==> src/rtl/timing_nco.sv <==
// Modulo-1 NCO timing controller: issues one interpolation strobe and fractional interval per symbol.
// Latency: one register stage from sample_valid to interpolator_en/f; no backpressure (enable freezes state).
module timing_nco #(
  parameter int          SPS_LOG2  = 1,
  parameter logic [15:0] W_NOM     = 16'h8000,
  parameter int          ERR_SHIFT = 4
) (
  input  logic               clk,
  input  logic               reset,
  input  logic               enable,
  input  logic               sample_valid,
  input  logic signed [15:0] loop_err,
  input  logic               loop_err_valid,
  output logic               interpolator_en,
  output logic [15:0]        f,
  output logic [15:0]        symbol_cnt
);

  localparam logic signed [17:0] W_MIN = {3'b000, W_NOM[15:1]};
  localparam logic signed [17:0] W_MAX = {2'b00, W_NOM} + W_MIN;

  logic [15:0]             eta;
  logic [15:0]             w;
  logic signed [15:0]      err_sh;
  logic signed [17:0]      w_sum;
  logic [15:0]             w_next;
  logic [16+SPS_LOG2:0]    f_wide;
  logic [15:0]             f_sat;
  logic                    underflow;

  assign err_sh = loop_err >>> ERR_SHIFT;
  assign w_sum  = $signed({2'b00, W_NOM}) + $signed({{2{err_sh[15]}}, err_sh});

  always_comb begin
    w_next = w_sum[15:0];
    if (w_sum < W_MIN)
      w_next = W_MIN[15:0];
    else if (w_sum > W_MAX)
      w_next = W_MAX[15:0];
  end

  // eta/W approximated by eta * samples-per-symbol, saturated into Q0.16
  assign f_wide    = {{(SPS_LOG2+1){1'b0}}, eta} << SPS_LOG2;
  assign f_sat     = (|f_wide[16+SPS_LOG2:16]) ? 16'hFFFF : f_wide[15:0];
  assign underflow = (eta < w);

  always_ff @(posedge clk) begin
    if (reset) begin
      eta             <= 16'hFFFF;
      w               <= W_NOM;
      f               <= 16'h0000;
      symbol_cnt      <= 16'h0000;
      interpolator_en <= 1'b0;
    end else begin
      interpolator_en <= 1'b0;
      if (enable) begin
        if (loop_err_valid)
          w <= w_next;
        // step uses the W held before this edge, even when W is updated now
        if (sample_valid) begin
          eta <= eta - w;
          if (underflow) begin
            f               <= f_sat;
            interpolator_en <= 1'b1;
            symbol_cnt      <= symbol_cnt + 16'd1;
          end
        end
      end
    end
  end

endmodule

==> config.mk <==
export PLATFORM = ihp-sg13g2
export DESIGN_NAME = timing_nco
export DESIGN_NICKNAME = d
export VERILOG_FILES = /design/src/rtl/timing_nco.sv
export SDC_FILE = /design/constraint.sdc
export NUM_CORES = 1
export LEC_CHECK = 0
export BUFFER_PORTS_ARGS = -buffer_cell sg13g2_buf_2
export CORE_ASPECT_RATIO = 0.5
export CORE_UTILIZATION = 45
export CTS_CLUSTER_DIAMETER = 30
export DETAILED_ROUTE_END_ITERATION = 12
export PLACE_DENSITY = 0.68
export SLEW_MARGIN = 20
export SYNTH_ARGS = -nofsm -noshare
export SYNTH_HDL_FRONTEND = slang
export SYNTH_SLANG_ARGS = --single-unit
==> constraint.sdc <==
create_clock -name clk -period 3.6 [get_ports clk]
set_input_delay 0.18 -clock clk [delete_from_list [all_inputs] [get_ports clk]]
set_output_delay 0.18 -clock clk [all_outputs]
set_load 0.005 [all_outputs]
==> results of run 1 <==
## power by group through the flow
| stage | registers [mW] | logic [mW] | clock network, mW |
|---|---|---|---|
| floorplan | 0.946 | 0.0490 | 0 |
| global placement | 0.949 | 0.0703 | 0 |
| detailed placement | 0.950 | 0.0713 | 0 |
| CTS | 0.942 | 0.0718 | 0.931 |
| global route | 0.944 | 0.0824 | 0.960 |
| finish | 0.942 | 0.0718 | 0.916 |
## metrics by stage
| stage | worst slack [ns] | instance area (µm²) |
|---|---|---|
| 6_report | 1.33 | 7930 |
| 4_1_cts | 1.33 | 7930 |
| 3_3_place_gp | 1.39 | 7170 |
| 2_1_floorplan | 1.82 | 6720 |
| 3_5_place_dp | 1.33 | 7170 |
| 5_1_grt | 1.08 | 7930 |
## worst max-delay path by stage
stage | start | endpoint | cells after the start
after floorplan | eta[1]$_SDFFE_PP1P_ | symbol_cnt[15]$_SDFFE_PP0P_ | 11
after global routing | eta[1]$_SDFFE_PP1P_ | f[5]$_SDFFE_PP0P_ | 12
after detailed placement | eta[1]$_SDFFE_PP1P_ | f[5]$_SDFFE_PP0P_ | 12
after CTS | eta[1]$_SDFFE_PP1P_ | f[5]$_SDFFE_PP0P_ | 12
after global placement | eta[1]$_SDFFE_PP1P_ | f[15]$_SDFFE_PP0P_ | 12
final | eta[1]$_SDFFE_PP1P_ | f[5]$_SDFFE_PP0P_ | 12
## layout make-up
cell class | instances | area share (%)
timing repair buffer | 69 | 7.44
clock inverter | 2 | 0.137
tie | 62 | 5.67
sequential | 62 | 38.3
multi-input combinational | 274 | 36.1
clock buffer | 17 | 9.45
inverter | 42 | 2.88
## synth_stat cells
cell type	number	share of area, %
dfrbpq_1	62	48
inv_1	42	3.6
nand2_1	38	4.4
nor2_1	30	3.5
a21oi_1	27	3.9
o21ai_1	24	3.5
xnor2_1	24	5.5
a221oi_1	23	5.3
nand2b_1	23	3.3
buf_1	14	1.6
nor2b_1	12	1.7
nand3_1	9	1.3
xor2_1	8	1.8
or3_1	7	1.4
and2_1	6	0.87
or4_1	6	1.4
mux2_1	5	1.4
nor3_1	5	0.72
nor4_1	5	0.87
a21o_1	3	0.61
and3_1	3	0.61
nand3b_1	3	0.61
nor3_2	3	0.78
a22oi_1	2	0.35
buf_4	2	0.46
nand2b_2	2	0.46
nand4_1	2	0.35
a21o_2	1	0.23
a21oi_2	1	0.23
and4_1	1	0.23
buf_2	1	0.14
nor2_2	1	0.17
tiehi	1	0.12
## cells by family (layout without fill, tap and decap cells)
group | after synthesis | count (layout) | share of synthesized area [%]
AOI/OAI and AO/OA | 81 | 81 | 14.1
xor gates and xnor gates | 32 | 32 | 7.40
buffers and inverters | 59 | 130 | 5.87
DFF | 62 | 62 | 48.4
muxes | 5 | 5 | 1.45
other | 1 | 62 | 0.116
and+or+nand+nor | 156 | 156 | 22.7
## critical path, cell delays in order, from the launching register on
cell      delay [ns]
dfrbpq_1        0.20
nor2b_1         0.14
a221oi_1        0.09
o21ai_1         0.24
a21o_1          0.21
a22oi_1         0.11
nor3_2          0.21
nand3_1         0.14
a21oi_2         0.15
nand2b_2        0.13
buf_1           0.19
buf_1           0.21
a221oi_1        0.12
## layer usage
metal / up-vias / part of all wire [%] / global-route usage [%]
Metal1: 1600 / - / -
Metal2: 1226 / 54 / 17.0
Metal3: 47 / 43 / 10.3
Metal4: 0 / 2.4 / 0
Metal5: - / 0 / 0
## registers in the layout (all words and copies together), names as in the netlist
name and cells:
f 16, symbol_cnt 16, w 13, eta 16, interpolator_en 1
==> reports/results.ini, run 1 <==
[power_and_ir_drop]
p_per_area_nw_per_um2 = 243
p_sw_mw = 0.303
ir_worst_vdd_mv = 2.59
seqPwrFrac_pct = 48.8
p_leak_nw = 376
finalPower_mw = 1.93
swShare_pct = 15.7
intPower_mw = 1.63
clkPwrFrac_pct = 47.5
comb_power_share_pct = 3.7

[die]
core_area_um2 = 13200
die_area_um2 = 23900
num_rows = 21
start_util_pct = 47.5
taps = 0
num_io_pins = 54
die_x_um = 202
die_h_um = 119

[drt]
drt_wl_total_mm = 11.0
wire_per_inst_um = 20.9
ant_nets = 0
drtPass1Iterations = 4
metal4_length_um = 262
drc = 0
wl_metal3_mm = 4.78
metal2_length_mm = 5.99
vias_per_cell = 5.44
num_vias = 2873
drt-initial-drc-count = 154

[sta]
rsz0062_at_grt = no
drv_fanout = 1
setup_viol = 0
max_slew_margin_pct = 80.4
fmax_mhz = 441
min_period_ns = 2.27
hold_viol_final = 0
fin_skew_ns = 0.00559
finalCritPeriodShare_pct = 63.0
drv_slew = 0
tightestPinTransition_ns = 0.491
hold_slack_ns = 0.0564
setup_tns_ns = 0

[global_routing]
grt_max_degree = 17
grt_pass1_wl_mm = 18.1
overflow = 0
antenna_found_initial = 0
grt_pass1_vias = 3041
grt_usage_pct = 6.60

[clocking]
tritoncts = done
cts_max_path_buffers = 2
cts-resized-gates = 0
clock-root-buffer = buf_8
postCtsSetupBuffers = 0
cts.sinks = 62
cts_buffers = 17
clk_latency_ns = 0.29
postCtsHoldBufs = 0
clkSlewWorstSetupHoldPaths_ns = 0.03
cts.htree.levels = 4

[yosys]
syn_inst = 396
postSynthAreaPerCell_um2 = 15.9
syn_area_um2 = 6280
ys_ff_latch = 62
ys_types = 33
ys_seq_area_share_pct = 48.4
yosys_warnings = 1

[setup_path]
cp_max_fo = 8
worstSetupStartpointType = flop
end_kind = flop
crit_type = flop to flop
rr_worst_depth = 12
timing.reg2reg.setup_slack_ns = 1.33
rr_startpoint = eta[1]$_SDFFE_PP1P_
required_ns = 3.76
r2r-end = f[5]$_SDFFE_PP0P_
arrival_ns = 2.42

[status]
violations = fanout limit
outcome = complete, but fails checks

[finish]
nFillCells = 723
syn_to_final_growth_pct = 26.3
ff_latch_area_um2 = 3040
fin_util_pct = 60.0
final_nets = 549
mostFrequentLayoutCells = dfrbpq_1 (62), tiehi (62), buf_2 (49), inv_1 (44), nand2_1 (38)
multi_input_area_um2 = 2860
antennaDiodeCount = 0
final_cells = 528
drive_above_1_share_pct = 14.0

[placement]
port_buffers = 49
place.gp.congestion = 0.480
dp_cells = 509
place_hpwl_mm = 8.44

[hold_path]
hold_end = w[9]$_SDFFE_PP0P_
whs_path_depth = 3
hp-class = input pin to flop
hp-start = loop_err[13]

[run]
cap_violations = 0

No activity file was read; power rests on OpenSTA's default activity.
==> inputs of run 2 (changes only) <==
==> constraint.sdc (replaced) <==
create_clock -name clk -period 2.3 [get_ports clk]
set_input_delay 0.115 -clock clk [delete_from_list [all_inputs] [get_ports clk]]
set_output_delay 0.115 -clock clk [all_outputs]
set_load 0.005 [all_outputs]
==> reports/results.ini, run 2 (same netlist as run 1, synthesis figures left out) <==
[status]
outcome = complete, but fails checks
violations = fanout limit

[clocking]
cts_buffers = 17  ; unchanged
tritoncts = done
cts_max_path_buffers = 2  ; unchanged
cts.sinks = 62  ; unchanged
cts.htree.levels = 4  ; unchanged
clock-root-buffer = buf_8
clk_latency_ns = 0.29  ; about the same
clkSlewWorstSetupHoldPaths_ns = 0.03  ; about the same

[sta]
max_slew_margin_pct = 81.8  ; +1.4 points
fmax_mhz = 482  ; +9.4%
drv_slew = 0  ; unchanged
setup_slack_ns = 0.227  ; -1.11 ns
tightestPinTransition_ns = 0.457  ; -0.0341 ns
finalCritPeriodShare_pct = 90.1  ; +27 points
min_period_ns = 2.07  ; -0.195 ns
setup_viol = 0  ; unchanged
setup_tns_ns = 0  ; unchanged
hold_viol_final = 0  ; unchanged
drv_fanout = 1  ; unchanged
hold_slack_ns = 0.0142  ; -0.0421 ns
rsz0062_at_grt = no
fin_skew_ns = 0.00453  ; -0.00105 ns

[power_and_ir_drop]
finalPower_mw = 3.03  ; +57%
seqPwrFrac_pct = 48.7  ; about the same
intPower_mw = 2.55  ; +57%
p_sw_mw = 0.474  ; +56%
p_leak_nw = 367  ; -2.2%
comb_power_share_pct = 4.1  ; +0.4 points
p_per_area_nw_per_um2 = 372  ; +53%
ir_worst_vdd_mv = 8.24  ; +220%
swShare_pct = 15.6  ; -0.084 points
clkPwrFrac_pct = 47.2  ; -0.3 points

[die]
num_rows = 21  ; unchanged
die_h_um = 119  ; unchanged
taps = 0  ; unchanged
num_io_pins = 54  ; unchanged
die_x_um = 202  ; unchanged
die_area_um2 = 23900  ; unchanged
core_area_um2 = 13200  ; unchanged
start_util_pct = 47.5  ; unchanged

[setup_path]
arrival_ns = 2.23  ; -0.19 ns
rr_startpoint = eta[1]$_SDFFE_PP1P_
worstSetupStartpointType = flop
setup.worst_path.start = eta[1]$_SDFFE_PP1P_
required_ns = 2.46  ; -1.30 ns
crit_type = flop to flop
end_kind = flop
cp_max_fo = 8  ; unchanged

[finish]
ff_latch_area_um2 = 3040  ; unchanged
final_nets = 565  ; +2.9%
largestRegisters = eta x16, f x16, symbol_cnt x16
antennaDiodeCount = 0  ; unchanged
drive_above_1_share_pct = 14.7  ; +0.69 points
mostFrequentLayoutCells = dfrbpq_1 (62), tiehi (62), buf_2 (55), inv_1 (44), nand2_1 (38)
fin_util_pct = 61.6  ; +1.6 points
multi_input_area_um2 = 2860  ; unchanged
syn_to_final_growth_pct = 29.8
nFillCells = 695  ; -3.9%

[drt]
ant_nets = 0  ; unchanged
drt_wl_total_mm = 11.3  ; +2.0%
drt-initial-drc-count = 150  ; -2.6%
vias_per_cell = 5.45  ; +0.17%
num_vias = 2965  ; +3.2%
wire_per_inst_um = 20.7  ; -1.0%
drc = 0  ; unchanged
drtPass1Iterations = 4  ; unchanged

[global_routing]
antenna_found_initial = 0  ; unchanged
grt_pass1_vias = 3116  ; +2.5%
overflow = 0  ; unchanged
grt_usage_pct = 6.67  ; +0.066 points
grt_pass1_wl_mm = 18.3  ; +0.99%
grt_max_degree = 17  ; unchanged

[hold_path]
hp-start = loop_err[8]
hp-class = input pin to flop

[run]
cap_violations = 0  ; unchanged

[placement]
place_hpwl_mm = 8.43  ; about the same
port_buffers = 49  ; unchanged
place.gp.congestion = 0.481  ; about the same
pre_cts_ws_ns = 0.226  ; -1.11 ns

[run 2: changes by cell type in the layout (fill, tap and decap cells not counted), sizes merged]
cell         before  now
buf              86   92
dlygate4sd3       0   10
[run 2: power groups by stage]
stage	sequential (mW)	combinational, mW	clock [mW]
3_5_place_dp	1.49	0.113	0
2_1_floorplan	1.48	0.0767	0
3_3_place_gp	1.49	0.111	0
5_1_grt	1.48	0.141	1.50
6_report	1.47	0.125	1.43
4_1_cts	1.47	0.124	1.45
[run 2: final cells by class]
class / count / share of cell area, %
Multi-Input combinational cell: 274 / 35.2
Clock inverter: 2 / 0.134
Tie cell: 62 / 5.52
Inverter: 42 / 2.81
Clock buffer: 17 / 9.20
Timing Repair Buffer: 85 / 9.91
Sequential cell: 62 / 37.3
[run 2: layer usage]
layer   track usage (%)  vias up  wire length (µm)
Metal1                -     1631                 -
Metal2             16.8     1294              6180
Metal3             10.7       40              4890
Metal4                0        0               178
Metal5                0        -                 0
[run 2: critical path: stages, from the launching register on]
cell	delay [ns]
dfrbpq_1	0.20
nor2b_1	0.14
a221oi_1	0.10
o21ai_1	0.22
a21o_1	0.20
a22oi_1	0.10
nor3_2	0.21
nand3_1	0.16
a21oi_2	0.16
nand2b_2	0.15
buf_1	0.17
a221oi_1	0.12
[run 2: final timing paths]
check,endpoint,slack [ns],depth (start not counted)
setup reg to reg,f[15]$_SDFFE_PP0P_,0.23,11
hold reg to reg,f[3]$_SDFFE_PP0P_,0.30,2
hold / removal,w[4]$_SDFFE_PP0P_,0.01,3
setup / recovery,f[15]$_SDFFE_PP0P_,0.23,11
[run 2: stage by stage]
step                      area (µm²)  cells
after floorplan                 6720    457
after global placement          7190    511
after detailed placement        7190    511
after CTS                       8120    540
after global routing            8150    544
final                           8150    544
[run 2: timing repair]
| item | 4_1_cts | 5_1_grt |
|---|---|---|
| endpoints found under the setup margin | 0 | 3 |
| resized for setup | 0 | 0 |
| setup buffers | 0 | 4 |
| hold buffers | 10 | 0 |
| endpoints found under the hold margin | 10 | 0 |
==> inputs of run 3 (changes only) <==
--- a/config.mk
+++ b/config.mk
@@ -7,10 +7,10 @@
 export LEC_CHECK = 0
 export BUFFER_PORTS_ARGS = -buffer_cell sg13g2_buf_2
 export CORE_ASPECT_RATIO = 0.5
-export CORE_UTILIZATION = 45
+export CORE_UTILIZATION = 40
 export CTS_CLUSTER_DIAMETER = 30
 export DETAILED_ROUTE_END_ITERATION = 12
-export PLACE_DENSITY = 0.68
+export PLACE_DENSITY = 0.62
 export SLEW_MARGIN = 20
 export SYNTH_ARGS = -nofsm -noshare
 export SYNTH_HDL_FRONTEND = slang
==> reports/results.ini, run 3 (same netlist as run 1, synthesis figures left out) <==
[sta]
min_period_ns = 2.05  ; -0.0229 ns
fin_skew_ns = 0.00396  ; -0.000573 ns
drv_fanout = 1  ; unchanged
setup_viol = 0  ; unchanged
rsz0062_at_grt = no
finalCritPeriodShare_pct = 89.1  ; -1.0 points
fmax_mhz = 488  ; +1.1%
setup_slack_ns = 0.250  ; +0.0229 ns
drv_slew = 0  ; unchanged
max_slew_margin_pct = 79.9  ; -1.9 points
hold_viol_final = 0  ; unchanged
hold_slack_ns = 0.00890  ; -0.00532 ns
tightestPinTransition_ns = 0.505  ; +0.0479 ns
setup_tns_ns = 0  ; unchanged

[power_and_ir_drop]
clkPwrFrac_pct = 47.3  ; about the same
p_sw_mw = 0.471  ; -0.61%
intPower_mw = 2.55  ; about the same
comb_power_share_pct = 4.0  ; about the same
p_leak_nw = 498  ; +36%
ir_worst_vdd_mv = 7.30  ; -11%
p_per_area_nw_per_um2 = 374  ; +0.53%
swShare_pct = 15.6  ; -0.073 points
seqPwrFrac_pct = 48.7  ; about the same

[clocking]
cts_buffers = 17  ; unchanged
clk_latency_ns = 0.29  ; about the same
cts.htree.levels = 4  ; unchanged
postCtsHoldBufs = 9  ; -1
tritoncts = done
cts.sinks = 62  ; unchanged
clkSlewWorstSetupHoldPaths_ns = 0.03  ; about the same
cts-resized-gates = 0  ; unchanged
cts_max_path_buffers = 2  ; unchanged
clock-root-buffer = buf_8
postCtsSetupBuffers = 0  ; unchanged

[status]
outcome = complete, but fails checks
violations = fanout limit

[run]
cap_violations = 0  ; unchanged

[setup_path]
worstSetupStartpointType = flop
crit_type = flop to flop
arrival_ns = 2.21  ; -0.02 ns
cp_max_fo = 8  ; unchanged
required_ns = 2.46  ; about the same
end_kind = flop

[hold_path]
hp-class = input pin to flop

[drt]
wire_per_inst_um = 20.0  ; -3.4%
drt-initial-drc-count = 141  ; -6.0%
drc = 0  ; unchanged
drt_wl_total_mm = 10.8  ; -4.3%
drtPass1Iterations = 4  ; unchanged
ant_nets = 0  ; unchanged
vias_per_cell = 5.27  ; -3.3%
num_vias = 2842  ; -4.1%

[finish]
fin_util_pct = 52.7  ; -8.9 points
drive_above_1_share_pct = 13.9  ; -0.79 points
largestRegisters = eta x16, f x16, symbol_cnt x16
antennaDiodeCount = 0  ; unchanged
syn_to_final_growth_pct = 28.9
mostFrequentLayoutCells = dfrbpq_1 (62), tiehi (62), buf_2 (50), inv_1 (44), nand2_1 (38)
final_nets = 560  ; -0.88%
final_cells = 539  ; -0.92%

[global_routing]
grt_max_degree = 17  ; unchanged
grt_pass1_vias = 2991  ; -4.0%
antenna_found_initial = 0  ; unchanged
grt_pass1_wl_mm = 17.9  ; -2.1%
grt_usage_pct = 5.90  ; -0.77 points
overflow = 0  ; unchanged

[die]
num_io_pins = 54  ; unchanged
die_area_um2 = 26200  ; +9.5%
taps = 0  ; unchanged
num_rows = 23  ; +9.5%
core_area_um2 = 15400  ; +16%
start_util_pct = 40.9  ; -6.6 points
die_x_um = 212  ; +5.0%
die_h_um = 124  ; +4.3%

[placement]
place_hpwl_mm = 8.31  ; -1.4%
pre_cts_ws_ns = 0.226  ; -0.000717 ns
dp_cells = 511  ; unchanged
place.gp.congestion = 0.478  ; -0.56%
port_buffers = 49  ; unchanged

run 3: cell types whose count changed in the layout (fill, tap and decap cells not counted):
cell | previous run | this run
dlygate4sd3_1 | 10 | 9
buf_2 | 55 | 50
buf_1 | 20 | 21
run 3: final timing paths:
check	start	end	slack, ns	cells after the start
worst max-delay path	eta[1]$_SDFFE_PP1P_	f[5]$_SDFFE_PP0P_	0.25	11
worst min-delay path	loop_err[4]	w[0]$_SDFFE_PP0P_	0.009	3
worst max register to register	eta[1]$_SDFFE_PP1P_	f[5]$_SDFFE_PP0P_	0.25	11
worst min register to register	f[8]$_SDFFE_PP0P_	f[8]$_SDFFE_PP0P_	0.30	2
run 3: metrics by stage:
step	instance area [µm²]	power [mW]
floorplan	6720	1.56
global placement	7190	1.60
detailed placement	7190	1.60
CTS	8090	3.05
global route	8090	3.12
finish	8090	3.02
run 3: metal layers:
metal	wire (µm)	track usage, %	vias up	share of wire, %
Metal1	-	-	1617	-
Metal5	0	0	-	0
Metal3	4600	9.14	38	43
Metal2	6030	15.1	1187	56
Metal4	140	0	0	1.3
run 3: final cells by class:
type / count / area, µm²
clock inverter: 2 / 10.9
fill: 896 / 7260
timing repair buffer: 80 / 753
sequential: 62 / 3040
clock buffer: 17 / 749
multi-input combinational: 274 / 2860
tie: 62 / 450
inverter: 42 / 229
run 3: power by group through the flow:
stage	registers (mW)	logic [mW]	clock network, mW
after floorplan	1.48	0.0767	0
after CTS	1.47	0.121	1.46
after global routing	1.48	0.137	1.50
after detailed placement	1.49	0.111	0
after global placement	1.49	0.110	0
final	1.47	0.120	1.43
run 3: critical path, cell delays in order (launching register included):
cell,delay [ns]
dfrbpq_1,0.21
nor2b_1,0.14
a221oi_1,0.09
o21ai_1,0.23
a21o_1,0.20
a22oi_1,0.10
nor3_2,0.21
nand3_1,0.14
a21oi_2,0.13
nand2b_2,0.16
buf_1,0.18
a221oi_1,0.11
